### src/rtl/hilo_muldiv_unit_pkg.sv
// Shared ALU op codes and mul/div sequencer state encoding for hilo_muldiv_unit.
// Optional single-cycle multiplier is selected by MULDIV_FAST_MUL_EN.
package hilo_muldiv_unit_pkg;

  localparam int unsigned ALU_OP_WIDTH = 5;

  localparam logic [ALU_OP_WIDTH-1:0] ALU_OP_MUL  = 5'd24;
  localparam logic [ALU_OP_WIDTH-1:0] ALU_OP_MULU = 5'd25;
  localparam logic [ALU_OP_WIDTH-1:0] ALU_OP_DIV  = 5'd26;
  localparam logic [ALU_OP_WIDTH-1:0] ALU_OP_DIVU = 5'd27;

  localparam logic [1:0] MULDIV_STATE_IDLE = 2'd0;
  localparam logic [1:0] MULDIV_STATE_CALC = 2'd1;
  localparam logic [1:0] MULDIV_STATE_DONE = 2'd2;

  typedef enum logic [1:0] {
    StIdle = MULDIV_STATE_IDLE,
    StCalc = MULDIV_STATE_CALC,
    StDone = MULDIV_STATE_DONE
  } muldiv_state_e;

  function automatic logic op_is_mul(input logic [ALU_OP_WIDTH-1:0] op);
    return (op == ALU_OP_MUL) || (op == ALU_OP_MULU);
  endfunction

  function automatic logic op_is_div(input logic [ALU_OP_WIDTH-1:0] op);
    return (op == ALU_OP_DIV) || (op == ALU_OP_DIVU);
  endfunction

  function automatic logic op_is_signed(input logic [ALU_OP_WIDTH-1:0] op);
    return (op == ALU_OP_MUL) || (op == ALU_OP_DIV);
  endfunction

endpackage

### src/rtl/hilo_muldiv_unit_if.sv
// Request/result bundle between the EX stage and the HI/LO mul/div sequencer.
interface hilo_muldiv_unit_if #(
  parameter int unsigned DATA_WIDTH   = 32,
  parameter int unsigned ALU_OP_WIDTH = 5
);

  logic                    flush;
  logic                    start;
  logic [ALU_OP_WIDTH-1:0] op;
  logic [DATA_WIDTH-1:0]   rs;
  logic [DATA_WIDTH-1:0]   rt;
  logic                    wr_hi;
  logic                    wr_lo;
  logic [DATA_WIDTH-1:0]   wr_data;
  logic                    busy;
  logic                    done;
  logic [DATA_WIDTH-1:0]   hi;
  logic [DATA_WIDTH-1:0]   lo;

  modport master (
    output flush, start, op, rs, rt, wr_hi, wr_lo, wr_data,
    input  busy, done, hi, lo
  );

  modport slave (
    input  flush, start, op, rs, rt, wr_hi, wr_lo, wr_data,
    output busy, done, hi, lo
  );

endinterface

### src/rtl/hilo_muldiv_unit_datapath.sv
// Shared radix-2 shift-add / restoring shift-subtract datapath with sign fix-up.
// MULDIV_FAST_MUL_EN adds a combinational full-width product output.
module hilo_muldiv_unit_datapath #(
  parameter int unsigned DATA_WIDTH = 32
) (
  input  logic                  clk,
  input  logic                  rst_n,
  input  logic                  load,
  input  logic                  step,
  input  logic                  is_div,
  input  logic                  is_signed,
  input  logic [DATA_WIDTH-1:0] rs,
  input  logic [DATA_WIDTH-1:0] rt,
`ifdef MULDIV_FAST_MUL_EN
  output logic [DATA_WIDTH-1:0] mul_hi,
  output logic [DATA_WIDTH-1:0] mul_lo,
`endif
  output logic [DATA_WIDTH-1:0] res_hi,
  output logic [DATA_WIDTH-1:0] res_lo
);

  localparam int unsigned W = DATA_WIDTH;

  logic [2*W-1:0] acc_q, acc_nxt, mul_step, div_step, prod_fix;
  logic [W-1:0]   opnd_q;
  logic           is_div_q, neg_res_q, neg_rem_q;
  logic           rs_neg, rt_neg;
  logic [W-1:0]   rs_mag, rt_mag;
  logic [W:0]     mul_sum, div_shift;
  logic [W-1:0]   div_rem, quo_fix, rem_fix;
  logic           div_qbit;

  always_comb begin
    rs_neg = is_signed & rs[W-1];
    rt_neg = is_signed & rt[W-1];
    rs_mag = rs_neg ? -rs : rs;
    rt_mag = rt_neg ? -rt : rt;
  end

  // Multiply: acc = {partial product, multiplier}; divide: acc = {remainder, dividend/quotient}.
  always_ff @(posedge clk or negedge rst_n) begin
    if (!rst_n) begin
      acc_q     <= '0;
      opnd_q    <= '0;
      is_div_q  <= 1'b0;
      neg_res_q <= 1'b0;
      neg_rem_q <= 1'b0;
    end else if (load) begin
      acc_q     <= is_div ? {{W{1'b0}}, rs_mag} : {{W{1'b0}}, rt_mag};
      opnd_q    <= is_div ? rt_mag : rs_mag;
      is_div_q  <= is_div;
      neg_res_q <= rs_neg ^ rt_neg;
      neg_rem_q <= rs_neg;
    end else if (step) begin
      acc_q <= acc_nxt;
    end
  end

  always_comb begin
    mul_sum  = {1'b0, acc_q[2*W-1:W]} + (acc_q[0] ? {1'b0, opnd_q} : '0);
    mul_step = {mul_sum, acc_q[W-1:1]};

    div_shift = {acc_q[2*W-1:W], acc_q[W-1]};
    div_qbit  = div_shift >= {1'b0, opnd_q};
    div_rem   = div_qbit ? W'(div_shift - {1'b0, opnd_q}) : div_shift[W-1:0];
    div_step  = {div_rem, acc_q[W-2:0], div_qbit};

    acc_nxt = is_div_q ? div_step : mul_step;

    // Fix-up applies to the value the final step produces, so HI/LO load in one edge.
    prod_fix = neg_res_q ? -acc_nxt : acc_nxt;
    quo_fix  = neg_res_q ? -acc_nxt[W-1:0] : acc_nxt[W-1:0];
    rem_fix  = neg_rem_q ? -acc_nxt[2*W-1:W] : acc_nxt[2*W-1:W];

    res_hi = is_div_q ? rem_fix : prod_fix[2*W-1:W];
    res_lo = is_div_q ? quo_fix : prod_fix[W-1:0];
  end

`ifdef MULDIV_FAST_MUL_EN
  logic signed [2*W-1:0] fast_a, fast_b, fast_prod;

  always_comb begin
    fast_a    = {{W{rs_neg}}, rs};
    fast_b    = {{W{rt_neg}}, rt};
    fast_prod = fast_a * fast_b;
    mul_hi    = fast_prod[2*W-1:W];
    mul_lo    = fast_prod[W-1:0];
  end
`endif

endmodule

### src/rtl/hilo_muldiv_unit.sv
// Multi-cycle mul/div sequencer owning the HI/LO pair; raises busy while iterating.
// Define MULDIV_FAST_MUL_EN to retire MUL/MULU through a single-cycle multiplier.
module hilo_muldiv_unit
  import hilo_muldiv_unit_pkg::*;
#(
  parameter int unsigned DATA_WIDTH   = 32,
  parameter int unsigned ALU_OP_WIDTH = 5
) (
  input logic               clk,
  input logic               rst_n,
  hilo_muldiv_unit_if.slave bus
);

  localparam int unsigned CNT_W = $clog2(DATA_WIDTH);
  localparam logic [CNT_W-1:0] CNT_LAST = CNT_W'(DATA_WIDTH - 1);

  muldiv_state_e         state_q, state_d;
  logic [CNT_W-1:0]      count_q, count_d;
  logic [DATA_WIDTH-1:0] hi_q, hi_d, lo_q, lo_d;
  logic [DATA_WIDTH-1:0] res_hi, res_lo;
  logic                  is_mul, is_div, is_signed, accept, load, step;
`ifdef MULDIV_FAST_MUL_EN
  logic [DATA_WIDTH-1:0] mul_hi, mul_lo;
`endif

  always_comb begin
    is_mul    = op_is_mul(bus.op);
    is_div    = op_is_div(bus.op);
    is_signed = op_is_signed(bus.op);
    accept    = (state_q != StCalc) && bus.start && (is_mul || is_div) && !bus.flush;
  end

  always_ff @(posedge clk or negedge rst_n) begin
    if (!rst_n) begin
      state_q <= StIdle;
      count_q <= '0;
      hi_q    <= '0;
      lo_q    <= '0;
    end else begin
      state_q <= state_d;
      count_q <= count_d;
      hi_q    <= hi_d;
      lo_q    <= lo_d;
    end
  end

  always_comb begin
    state_d = state_q;
    count_d = count_q;
    hi_d    = hi_q;
    lo_d    = lo_q;
    load    = 1'b0;
    step    = 1'b0;
    unique case (state_q)
      StIdle, StDone: begin
        if (bus.flush) begin
          state_d = StIdle;
        end else if (accept) begin
`ifdef MULDIV_FAST_MUL_EN
          if (is_mul) begin
            state_d = StDone;
            hi_d    = mul_hi;
            lo_d    = mul_lo;
          end else begin
            load    = 1'b1;
            count_d = '0;
            state_d = StCalc;
          end
`else
          load    = 1'b1;
          count_d = '0;
          state_d = StCalc;
`endif
        end else begin
          // A start that loses to nothing still blocks MTHI/MTLO; only idle writes land.
          state_d = StIdle;
          if (bus.wr_hi && !bus.start) hi_d = bus.wr_data;
          if (bus.wr_lo && !bus.start) lo_d = bus.wr_data;
        end
      end
      StCalc: begin
        if (bus.flush) begin
          state_d = StIdle;
        end else begin
          step    = 1'b1;
          count_d = count_q + CNT_W'(1);
          if (count_q == CNT_LAST) begin
            state_d = StDone;
            hi_d    = res_hi;
            lo_d    = res_lo;
          end
        end
      end
      default: state_d = StIdle;
    endcase
  end

  hilo_muldiv_unit_datapath #(
    .DATA_WIDTH(DATA_WIDTH)
  ) u_datapath (
    .clk      (clk),
    .rst_n    (rst_n),
    .load     (load),
    .step     (step),
    .is_div   (is_div),
    .is_signed(is_signed),
    .rs       (bus.rs),
    .rt       (bus.rt),
`ifdef MULDIV_FAST_MUL_EN
    .mul_hi   (mul_hi),
    .mul_lo   (mul_lo),
`endif
    .res_hi   (res_hi),
    .res_lo   (res_lo)
  );

  always_comb begin
    bus.busy = (state_q == StCalc);
    bus.done = (state_q == StDone);
    bus.hi   = hi_q;
    bus.lo   = lo_q;
  end

endmodule

### src/flat_wrapper.sv
// flat-port wrapper written by rule: the top's interface ports become plain ports
module hilo_muldiv_unit_flat import hilo_muldiv_unit_pkg::*;
#(
  parameter int unsigned DATA_WIDTH   = 32,
  parameter int unsigned ALU_OP_WIDTH = 5
)
  (clk, rst_n, bus_flush, bus_start, bus_op, bus_rs, bus_rt, bus_wr_hi, bus_wr_lo, bus_wr_data, bus_busy, bus_done, bus_hi, bus_lo);
  hilo_muldiv_unit_if #(.DATA_WIDTH(DATA_WIDTH), .ALU_OP_WIDTH(ALU_OP_WIDTH)) bus_i ();
  input logic clk;
  input logic rst_n;
  input wire logic [$bits(bus_i.flush)-1:0] bus_flush;
  input wire logic [$bits(bus_i.start)-1:0] bus_start;
  input wire logic [$bits(bus_i.op)-1:0] bus_op;
  input wire logic [$bits(bus_i.rs)-1:0] bus_rs;
  input wire logic [$bits(bus_i.rt)-1:0] bus_rt;
  input wire logic [$bits(bus_i.wr_hi)-1:0] bus_wr_hi;
  input wire logic [$bits(bus_i.wr_lo)-1:0] bus_wr_lo;
  input wire logic [$bits(bus_i.wr_data)-1:0] bus_wr_data;
  output wire logic [$bits(bus_i.busy)-1:0] bus_busy;
  output wire logic [$bits(bus_i.done)-1:0] bus_done;
  output wire logic [$bits(bus_i.hi)-1:0] bus_hi;
  output wire logic [$bits(bus_i.lo)-1:0] bus_lo;
  assign bus_i.flush = bus_flush;
  assign bus_i.start = bus_start;
  assign bus_i.op = bus_op;
  assign bus_i.rs = bus_rs;
  assign bus_i.rt = bus_rt;
  assign bus_i.wr_hi = bus_wr_hi;
  assign bus_i.wr_lo = bus_wr_lo;
  assign bus_i.wr_data = bus_wr_data;
  assign bus_busy = bus_i.busy;
  assign bus_done = bus_i.done;
  assign bus_hi = bus_i.hi;
  assign bus_lo = bus_i.lo;
  hilo_muldiv_unit #(.DATA_WIDTH(DATA_WIDTH), .ALU_OP_WIDTH(ALU_OP_WIDTH)) u_core (.clk(clk), .rst_n(rst_n), .bus(bus_i));
endmodule
### config.mk
export PLATFORM = asap7
export DESIGN_NAME = hilo_muldiv_unit_flat
export DESIGN_NICKNAME = d
export VERILOG_FILES = /design/src/rtl/hilo_muldiv_unit_pkg.sv /design/src/rtl/hilo_muldiv_unit_if.sv /design/src/rtl/hilo_muldiv_unit_datapath.sv /design/src/rtl/hilo_muldiv_unit.sv /design/src/flat_wrapper.sv
export SDC_FILE = /design/constraint.sdc
export NUM_CORES = 1
export LEC_CHECK = 0
export ABC_AREA = 1
export BUFFER_PORTS_ARGS = -buffer_cell BUFx2_ASAP7_75t_R
export CAP_MARGIN = 20
export CORE_UTILIZATION = 25
export CORNER = TC
export CTS_CLUSTER_SIZE = 25
export DETAILED_ROUTE_END_ITERATION = 8
export PLACE_DENSITY_LB_ADDON = 0.25
export SYNTH_ARGS = -nofsm -noshare
export SYNTH_HDL_FRONTEND = slang
export SYNTH_HIERARCHICAL = 1
export SYNTH_MINIMUM_KEEP_SIZE = 0
export SYNTH_SLANG_ARGS = --single-unit
### constraint.sdc
# times in ps, capacitances in fF
create_clock -name clk -period 890 [get_ports clk]
set_clock_uncertainty 5 [all_clocks]
set_input_delay 133.5 -clock clk [delete_from_list [all_inputs] [get_ports clk]]
set_output_delay 133.5 -clock clk [all_outputs]
set_load 10 [all_outputs]
======== After elaboration in Yosys (flattened, before gate mapping) ========
Index checks and enable logic that the tools add are counted.
operators by class
  add/sub/neg operators ................... 8
  magnitude comparators ................... 1
  equality and inequality tests ........... 16
  muxes and demuxes ....................... 40
  bitwise operators ....................... 3
  reductions and logical operators ........ 18
operators with widths
  kind                   count
  $mux W32               20
  $mux W64               4
  $neg A32 Y32           4
  $pmux W32 S2           2
  $neg A64 Y64           1
  $add A32 B32 Y33       1
  $ge A33 B32 Y1         1
  $sub A32 B32 Y32       1
  $eq A5 B5 Y1 const B   5
  $mux W5                3
  $reduce_and A6 Y1      2
  $ne A2 B1 Y1 const B   5
  $pmux W5 S2            1
  $mux W1                6
  $mux W2                3
  $ne A2 B2 Y1 const B   3
  $add A5 B1 Y5 const B  1
  $logic_and A1 B1 Y1    5
  $logic_or A1 B1 Y1     4
  $pmux W2 S2            1
  $reduce_and A4 Y1      1
  $reduce_bool A2 Y1     2
  $ne A3 B2 Y1 const B   1
  $and A1 B1 Y1          2
  other kinds (6)        7
storage, ports and cells
  bits in registers ....................... 170
  input bits .............................. 107
  output and inout bits ................... 66

======== Depth between registers and ports, before layout ========
Gate-level depths: netlist of the first run.
  depth in word-level cells ............... 9
  gate-level depth with buffers ........... 28
  depth with buffers taken out ............ 27

======== Hierarchy ========
The synthesis of the first run kept the hierarchy.
by module, submodules not included
  module                     times used  cells each  area an instance (µm²)  sequential area each (µm²)
  hilo_muldiv_unit_datapath  1           2312        254.742                 37.529
  hilo_muldiv_unit           1           587         74.402                  26.915

======== Worst setup path before layout of the first run ========
Ideal clock, no wire load.
  path type ............................... register -> register
  start point ............................. register u_core.u_datapath.acc_q[0]
  end point ............................... register u_core.hi_q[28] (netlist: u_core/bus.hi[28])
  library setup time ...................... 25.3 ps
  arrival time ............................ 603.1 ps
  required time ........................... 859.7 ps
  path slack .............................. 256.7 ps
  stages on the path, launching flop included .. 27
  cells stage by stage .................... DFFASRHQNx1 -> BUFx3 -> BUFx4f -> BUFx2 -> NOR2x1 -> INVx1 -> FAx1 -> NAND3x1 -> AOI21x1 -> AOI21x1 -> OAI21x1 -> XOR2x2 -> NOR2x1 -> INVx1 -> OAI21x1 -> INVx1 -> AND3x1 -> NAND2x1 -> AOI21x1 -> OAI21x1 -> INVx1 -> OAI21x1 -> NAND2x1 -> INVx1 -> OAI21x1 -> NAND3x1 -> NAND2x1
between the ends
  word-level cells in the longest chain between the ends .. 9
  elaborated cells between the ends (all ways) .. 11
  those cells by class .................... add/sub (3); mux (8)
ends and longest elaborated chain
  item                                                 RTL line                                                          RTL
  from (decl)                                          hilo_muldiv_unit_datapath.sv:24                                   logic [2*W-1:0] acc_q, acc_nxt, mul_step, div_step, prod_fix;
  from (signal assigned)                               hilo_muldiv_unit_datapath.sv:49                                   acc_q <= is_div ? {{W{1'b0}}, rs_mag} : {{W{1'b0}}, rt_mag};
  from (signal assigned)                               hilo_muldiv_unit_datapath.sv:55                                   acc_q <= acc_nxt;
  $mux W32                                             hilo_muldiv_unit_datapath.sv:60                                   mul_sum = {1'b0, acc_q[2*W-1:W]} + (acc_q[0] ? {1'b0, opnd_q} : '0);
  $add A32 B32 Y33                                     hilo_muldiv_unit_datapath.sv:60
  $mux W64 *                                           hilo_muldiv_unit_datapath.sv:68                                   acc_nxt = is_div_q ? div_step : mul_step;
  $neg A64 Y64 / $neg A32 Y32 (equally long branches)  hilo_muldiv_unit_datapath.sv:71, hilo_muldiv_unit_datapath.sv:73
  $mux W64 / $mux W32 (equally long branches)          hilo_muldiv_unit_datapath.sv:71, hilo_muldiv_unit_datapath.sv:73
  $mux W32 *                                           hilo_muldiv_unit_datapath.sv:75                                   res_hi = is_div_q ? rem_fix : prod_fix[2*W-1:W];
  net u_core.res_hi[28]                                hilo_muldiv_unit.sv:20                                            logic [DATA_WIDTH-1:0] res_hi, res_lo;
  $mux W32 *                                           hilo_muldiv_unit.sv:87                                            if (count_q == CNT_LAST) begin
  $mux W32 *                                           hilo_muldiv_unit.sv:82                                            if (bus.flush) begin
  $pmux W32 S2 *                                       hilo_muldiv_unit.sv:54                                            unique case (state_q)
  to (signal assigned)                                 hilo_muldiv_unit.sv:42                                            hi_q <= hi_d;
  to (decl)                                            hilo_muldiv_unit.sv:19                                            logic [DATA_WIDTH-1:0] hi_q, hi_d, lo_q, lo_d;
Mark *: on every way through the listed nets, which the timed path passes. The rest lies on a longest branch. The select of a mux whose other input is x is not followed.
A chain may end at the register's enable or synchronous reset.

======== Final worst setup path of the first run ========
  start point ............................. register u_core.u_datapath.opnd_q[12]
  end point ............................... register u_core.hi_q[29] (netlist: u_core/bus.hi[29])
between the ends
  word-level cells in the longest chain between the ends .. 9
  elaborated cells between the ends (all ways) .. 14
  those cells by class .................... add/sub (4); order compare (1); mux (9)
ends and longest elaborated chain
  item                                                 RTL line                                                          RTL
  from (decl)                                          hilo_muldiv_unit_datapath.sv:25                                   logic [W-1:0] opnd_q;
  from (signal assigned)                               hilo_muldiv_unit_datapath.sv:50                                   opnd_q <= is_div ? rt_mag : rs_mag;
  $mux W32 (tied with other cells)                     hilo_muldiv_unit_datapath.sv:60
  $add A32 B32 Y33 / $mux W32 (equally long branches)  hilo_muldiv_unit_datapath.sv:60, hilo_muldiv_unit_datapath.sv:65
  $mux W64 *                                           hilo_muldiv_unit_datapath.sv:68
  $neg A64 Y64 / $neg A32 Y32 (equally long branches)  hilo_muldiv_unit_datapath.sv:71, hilo_muldiv_unit_datapath.sv:73
  $mux W64 / $mux W32 (equally long branches)          hilo_muldiv_unit_datapath.sv:71, hilo_muldiv_unit_datapath.sv:73
  $mux W32 *                                           hilo_muldiv_unit_datapath.sv:75
  net u_core.res_hi[29]                                hilo_muldiv_unit.sv:20
  $mux W32 *                                           hilo_muldiv_unit.sv:87
  $mux W32 *                                           hilo_muldiv_unit.sv:82
  $pmux W32 S2 *                                       hilo_muldiv_unit.sv:54
Marked as above.

==> metrics.txt, run 1 <==
max incr delay on CP=89 ps; number of max-cap violations=0; Period Utilization, post-route=85.9%; status=complete, no violations; post-route ant nets=0; pin count of the biggest net entering global routing=108; DR WL/cell=3.10 um; Worst-path clk slew=17 ps; vias=26100; CTS Hold Buffers Added=0; Port Buffers=172; combinational group share of total power=72.8%; Critical Path Sink Type=flip-flop; Yosys warnings=34; Clock Latency Late Sink=91 ps; Max FO, Critical Path=22; # setup viols final=0; Synth top cells by count=466 x INVx1, 437 x NAND2x1, 330 x NOR2x1; number of global-route vias before repair=22900; Yosys top cell area share=19.6%; H-Tree Depth=4; DR pass1 iterations=5; die width=38.3 um; Register Area=64.4 sq um; gpl congestion=0.598; Worst-Margin Slew=236 ps; Crit path top cell by count=OAI21x1; post_cts resized=0; ys async rst share=100%; final setup margin=126 ps; Synth Flop Type=DFFASRHQNx1; Distinct cells, synth=44; Clk pwr share=11.8%; CTS Buf Count=17; sequence of cells on the critical path=XOR2x2 > NOR2x1 > AOI21x1 > OAI21x1 > AOI21x1 > OAI21x1 > NOR2x2 > BUFx3 > AO21x1 > OAI21x1 > NOR2x1 > NAND2x2 > NOR2x1 > AOI21x1 > INVx1 > NAND2x1 > NAND3x1 > NAND2x2 > INVx1 > OAI21x1 > NAND3x1 > NAND2x1; I/O pins=173; # nets final=3267; flops & latches, synth=170; type of the worst min-delay path=in2async; post-synthesis cell count=2899; Psw=1.28 mW; Seq pwr share=15.3%; clock sink count=170; Initial Util=25.1%; Slew headroom=26.4%; TritonCTS clock tree=built; Post-Place Cells=3475; Post-route DRC=0; nature of the critical path startpoint=flip-flop; CTS max path bufs=2; core area=0.00131 sq mm; Pleak=257 nW; # rows=134; Mean Syn Cell Area=0.114 sq um; die area=0.00147 sq mm; Sw Ratio=55.6%; 1st-iter DRT viols=435; RSZ-0062 raised after global routing=no; Finished Layout Cells=3507; area grow syn2layout=9.01%; Die H=38.3 um; Tmin final=764 ps; global route overflow=0; Routed M2 length=4470 um; setup bufs post-CTS=0; achievable frequency=1310 MHz; M4 WL post-DR=802 um; Multi-input gate area=233 sq um; WHS=57.6 ps; Slew Viols, Final=0; Total GRT Usage=8.76%; HPWL after detailed placement=9080 um; Power Internal=1.02 mW; Worst Path Class, Setup=reg2reg; Final Hold Vio Count=0; routed wl M3=5370 um; power density over cell area=6410 mW/mm^2; count leader, synth=INVx1; share of cells above drive strength 1=20.4%; CP Data Required Time=946 ps; Setup Total Neg Slack=0 ps; pre-CTS setup slack=139 ps; fillers=6360; synth top area cells=DFFASRHQNx1 20%, OAI21x1 12%, NAND2x1 12%, NOR2x1 8.8%, XOR2x2 7.7%; Max rail drop VDD=1.99 mV; CP max stage cell=DFFASRHQNx1; drt total wl=10900 um; first-pass GRT wire length=15300 um; post-synthesis sequential area ratio=19.6%; DR vias/cell=7.43; Ant. Diodes=0; WP data arrival=821 ps; Synth Cell Area=329 sq um; Synth area leader=DFFASRHQNx1; CTS root buffer=BUFx8
## layer usage
layer	vias up	share of wire [%]	global-route usage [%]
M6	0	0	0
M3	1195	49	17.9
M7	-	0	0
M1	9620	-	-
M4	166	7.4	2.27
M5	0	2.0	1.52
M2	15100	41	20.9
## registers in the layout, indices dropped and copies added, names as in the netlist
signal	cells
u_core/bus.lo	32
u_core/u_datapath/neg_res_q	1
u_core/count_q	5
u_core/u_datapath/acc_q	64
u_core/u_datapath/is_div_q	1
u_core/state_q	2
u_core/u_datapath/neg_rem_q	1
u_core/bus.hi	32
u_core/u_datapath/opnd_q	32
## layout make-up
| class | count | area share, % |
|---|---|---|
| multi-input cells | 2123 | 65.0 |
| clock buffers | 23 | 1.80 |
| tie cells | 170 | 2.07 |
| well taps | 336 | 2.73 |
| flip-flops and latches | 170 | 18.0 |
| repair buffers | 196 | 4.19 |
| inverters | 480 | 5.92 |
| clock inverters | 9 | 0.313 |
## cell usage in the layout (no fill, tap or decap), types with 3 or more instances in the layout
| cell type | count |
|---|---|
| AOI21x1 | 185 |
| MAJx2 | 3 |
| DFFASRHQNx1 | 170 |
| NOR2x2 | 16 |
| NOR3x1 | 14 |
| INVx4 | 3 |
| BUFx3 | 20 |
| AO21x1 | 105 |
| AO221x1 | 33 |
| NAND2x2 | 15 |
| AND5x1 | 5 |
| XNOR2x2 | 32 |
| OAI22x1 | 10 |
| OR2x2 | 15 |
| BUFx8 | 3 |
| BUFx10 | 6 |
| OR3x1 | 32 |
| INVx2 | 15 |
| OAI21x1 | 328 |
| XOR2x2 | 157 |
| BUFx2 | 171 |
| BUFx16f | 16 |
| NAND2x1 | 437 |
| NOR2x1 | 330 |
| AND2x2 | 88 |
| OA21x2 | 68 |
| XOR2x1 | 5 |
| AOI22x1 | 22 |
| AND3x1 | 60 |
| OA22x2 | 6 |
| AND4x1 | 4 |
| TIEHIx1 | 170 |
| AO22x1 | 38 |
| INVx1 | 464 |
| NAND3x1 | 101 |
## metrics by stage
step	area [sq um]	power [mW]	util [%]
global route	359	2.39	27.4
CTS	359	2.30	27.4
detailed placement	351	2.03	26.8
global placement	351	2.03	26.8
finish	359	2.30	27.4
floorplan	336	1.76	-
## path summary, 6_finish.rpt
path                                      to  depth (start not counted)  slack (ps)                    startpoint
setup / recovery           u_core/bus.hi[29]                         22         126  u_core/u_datapath/opnd_q[12]
hold / removal             u_core/count_q[4]                          1          58                         rst_n
setup reg to reg           u_core/bus.hi[29]                         22         126  u_core/u_datapath/opnd_q[12]
hold reg to reg            u_core/bus.hi[24]                          3          61             u_core/bus.hi[24]
max in group asynchronous  u_core/bus.lo[12]                          2         636                         rst_n
min in group clk           u_core/bus.hi[24]                          3          61             u_core/bus.hi[24]
## critical path: cells and delay by family, from the launching register on
kind / cells / cell delay (ps)
AND/OR/NAND/NOR: 10 / 273
buffers and inverters: 3 / 89
AO/OA/AOI/OAI: 8 / 212
flip-flops: 1 / 89
XOR/XNOR: 1 / 49
## cells by family (layout without fill, tap and decap cells)
kind of cell               Yosys count  in the layout  synth area share (%)
DFF                                170            170                  19.6
adders and majority gates            5              5                 0.244
and+or+nand+nor                   1123           1123                  33.1
AOI/OAI and AO/OA                  799            799                  27.9
buffers and inverters              604            708                  9.53
xor gates and xnor gates           196            196                  9.58
other                                2            170                0.0266
## power groups by stage
stage	clock network (mW)	registers [mW]	logic, mW
2_1_floorplan	0	0.331	1.43
3_3_place_gp	0	0.357	1.67
3_5_place_dp	0	0.356	1.67
4_1_cts	0.275	0.352	1.68
5_1_grt	0.282	0.357	1.75
6_report	0.272	0.353	1.67
No activity file was read; power rests on OpenSTA's default activity.
==> inputs of run 2 (changes only) <==
--- a/config.mk
+++ b/config.mk
@@ -8,7 +8,7 @@
 export ABC_AREA = 1
 export BUFFER_PORTS_ARGS = -buffer_cell BUFx2_ASAP7_75t_R
 export CAP_MARGIN = 20
-export CORE_UTILIZATION = 25
+export CORE_UTILIZATION = 60
 export CORNER = TC
 export CTS_CLUSTER_SIZE = 25
 export DETAILED_ROUTE_END_ITERATION = 8
==> run 2 against run 1 <==
Critical path depth is 1 higher. Worst hold slack better by 1.0 ps. Total power is 1.6% lower. Maximum frequency increased by 1.2%. Worst setup slack better by 8.9 ps. Sequential power about the same. Register-to-register slack improved by 9 ps. Utilization rose by 38 points. Cell count decreased by 4.7%.
==> metrics.txt, run 2 (same netlist as run 1, synthesis figures left out) <==
status=complete, no violations; power density over cell area=6390 mW/mm^2 (-0.24%); pre-CTS setup slack=158 ps (+18.3 ps); drt total wl=8940 um (-18%); Max FO, Critical Path=37 (+68%); type of the worst min-delay path=in2async; 1st-iter DRT viols=552 (+27%); Register Area=64.4 sq um (unchanged); # rows=86 (-36%); max incr delay on CP=101 ps (+13 ps); final setup margin=134 ps (+8.85 ps); commonest non-fill, non-tap cells in the layout=464 x INVx1, 437 x NAND2x1, 330 x NOR2x1, 328 x OAI21x1, 185 x AOI21x1; Critical Path Sink Type=flip-flop; die width=25.4 um (-34%); Total GRT Usage=16.6% (+7.8 points); area grow syn2layout=7.50%; pin count of the biggest net entering global routing=77 (-29%); core area=543 sq um (-59%); Slew headroom=10.6% (-16 points); Period Utilization, post-route=84.9% (-0.99 points); DR WL/cell=2.68 um (-14%); # setup viols final=0 (unchanged); achievable frequency=1320 MHz (+1.2%); RSZ-0062 raised after global routing=no; gpl congestion=0.678 (+13%); Pleak=256 nW (-0.49%); DR pass1 iterations=6 (+1); WP data arrival=810 ps (-11 ps); CTS Buf Count=17 (unchanged); number of max-cap violations=0 (unchanged); CTS max path bufs=2 (unchanged); Slew Viols, Final=0 (unchanged); share of cells above drive strength 1=20.4% (-0.050 points); Initial Util=60.6% (+36 points); global route overflow=0 (unchanged); Routed M2 length=2890 um (-36%); first-pass GRT wire length=13200 um (-14%); vias=26400 (+1.4%); Buf+Inv Stages, Crit Path=3 (unchanged); # nets final=3265 (-0.061%); CTS Hold Buffers Added=0 (unchanged); Max rail drop VDD=2.45 mV (+23%); Ant. Diodes=0 (unchanged); post_cts resized=0 (unchanged); post-route ant nets=0 (unchanged); M4 WL post-DR=1440 um (+80%); Die H=25.4 um (-34%); routed wl M3=4240 um (-21%); Post-route DRC=0 (unchanged); clock sink count=170 (unchanged); Clock Latency Late Sink=87 ps (-4 ps); I/O pins=173 (unchanged); sequence of cells on the critical path=XOR2x2 > NOR2x2 > NAND2x2 > NOR2x2 > NAND2x2 > OAI21x1 > NOR2x2 > NOR2x1 > NOR2x1 > NOR2x1 > NAND2x1 > INVx1 > NAND2x1 > NOR2x1 > AOI21x1 > INVx1 > NAND2x1 > NAND3x1 > NAND2x2 > INVx1 > OAI21x1 > NAND3x1 > NAND2x1; nature of the critical path startpoint=flip-flop; HPWL after detailed placement=7400 um (-18%); DR vias/cell=7.91 (+6.5%); cell family with most CP delay=simple AND/OR/NAND/NOR gates; Tmin final=756 ps (-8.85 ps); number of global-route vias before repair=23500 (+2.4%); CP max stage cell=NOR2x2; Worst-path clk slew=16 ps (about the same); TritonCTS clock tree=built; H-Tree Depth=4 (unchanged); Setup Total Neg Slack=0 ps (unchanged); Worst-Margin Slew=286 ps (+50.6 ps); fillers=2984 (-53%); setup bufs post-CTS=0 (unchanged); die area=646 sq um (-56%); Multi-input gate area=233 sq um (unchanged); Biggest register=u_core/u_datapath/acc_q; Port Buffers=172 (unchanged); fin area=354 sq um (-1.4%); CTS root buffer=BUFx8; most common cell after layout, fill and taps aside=INVx1; placed cell area=346 sq um (-1.4%); Final Hold Vio Count=0 (unchanged); CP Data Required Time=944 ps (-2 ps); max FFs per register=64 (unchanged); Worst Path Class, Setup=reg2reg
-- run 2: where the power goes --
| part | internal (mW) | switching [mW] | leakage, nW |
|---|---|---|---|
| clock network | 0.147 | 0.113 | 10.8 |
| logic | 0.583 | 1.06 | 217 |
| registers | 0.276 | 0.0775 | 28.2 |
-- run 2: metal layers --
metal  share of wire [%]  track usage [%]  vias up
M2                    32             38.0    14300
M4                    16             6.13      269
M7                  0.15            0.208        -
M3                    47             32.2     2209
M1                     -                -     9616
M6                 0.067           0.0291        2
M5                   4.0             4.68       12
-- run 2: final timing paths --
| path | cells past startpoint | end | start | slack, ps |
|---|---|---|---|---|
| worst max-delay path | 23 | u_core/bus.hi[29] | u_core/u_datapath/acc_q[54] | 134 |
| worst min-delay path | 1 | u_core/bus.hi[16] | rst_n | 59 |
| worst max register to register | 23 | u_core/bus.hi[29] | u_core/u_datapath/acc_q[54] | 134 |
| worst min register to register | 1 | u_core/u_datapath/acc_q[15] | u_core/u_datapath/acc_q[15] | 61 |
| max in group asynchronous | 2 | u_core/u_datapath/opnd_q[23] | rst_n | 636 |
| min in group clk | 1 | u_core/u_datapath/acc_q[15] | u_core/u_datapath/acc_q[15] | 61 |
-- run 2: cell type report --
type                    count  share of cell area, %
clock buffers              20                   1.66
repair buffers            194                   4.16
multi-input cells        2123                   65.9
well taps                 172                   1.42
inverters                 480                   6.00
flip-flops and latches    170                   18.2
clock inverters            12                  0.527
tie cells                 170                   2.10
-- run 2: metrics by stage --
step                hold WS [ps]  utilization (%)  cells  total power [mW]
global route                54.4             65.2   3341              2.32
floorplan                   56.4                -   3067              1.76
global placement            59.3             63.7   3309              1.96
detailed placement          59.8             63.7   3309              1.98
CTS                         60.3             65.2   3341              2.24
finish                      58.6             65.2   3341              2.26
-- run 2: worst register-to-register path: stages, from the launching register on --
cell	delay [ps]
DFFASRHQNx1	89
XOR2x2	58
NOR2x2	22
NAND2x2	25
NOR2x2	22
NAND2x2	23
OAI21x1	34
NOR2x2	102
NOR2x1	58
NOR2x1	18
NOR2x1	32
NAND2x1	39
INVx1	23
NAND2x1	19
NOR2x1	19
AOI21x1	20
INVx1	16
NAND2x1	16
NAND3x1	17
NAND2x2	12
INVx1	12
OAI21x1	15
NAND3x1	16
NAND2x1	18
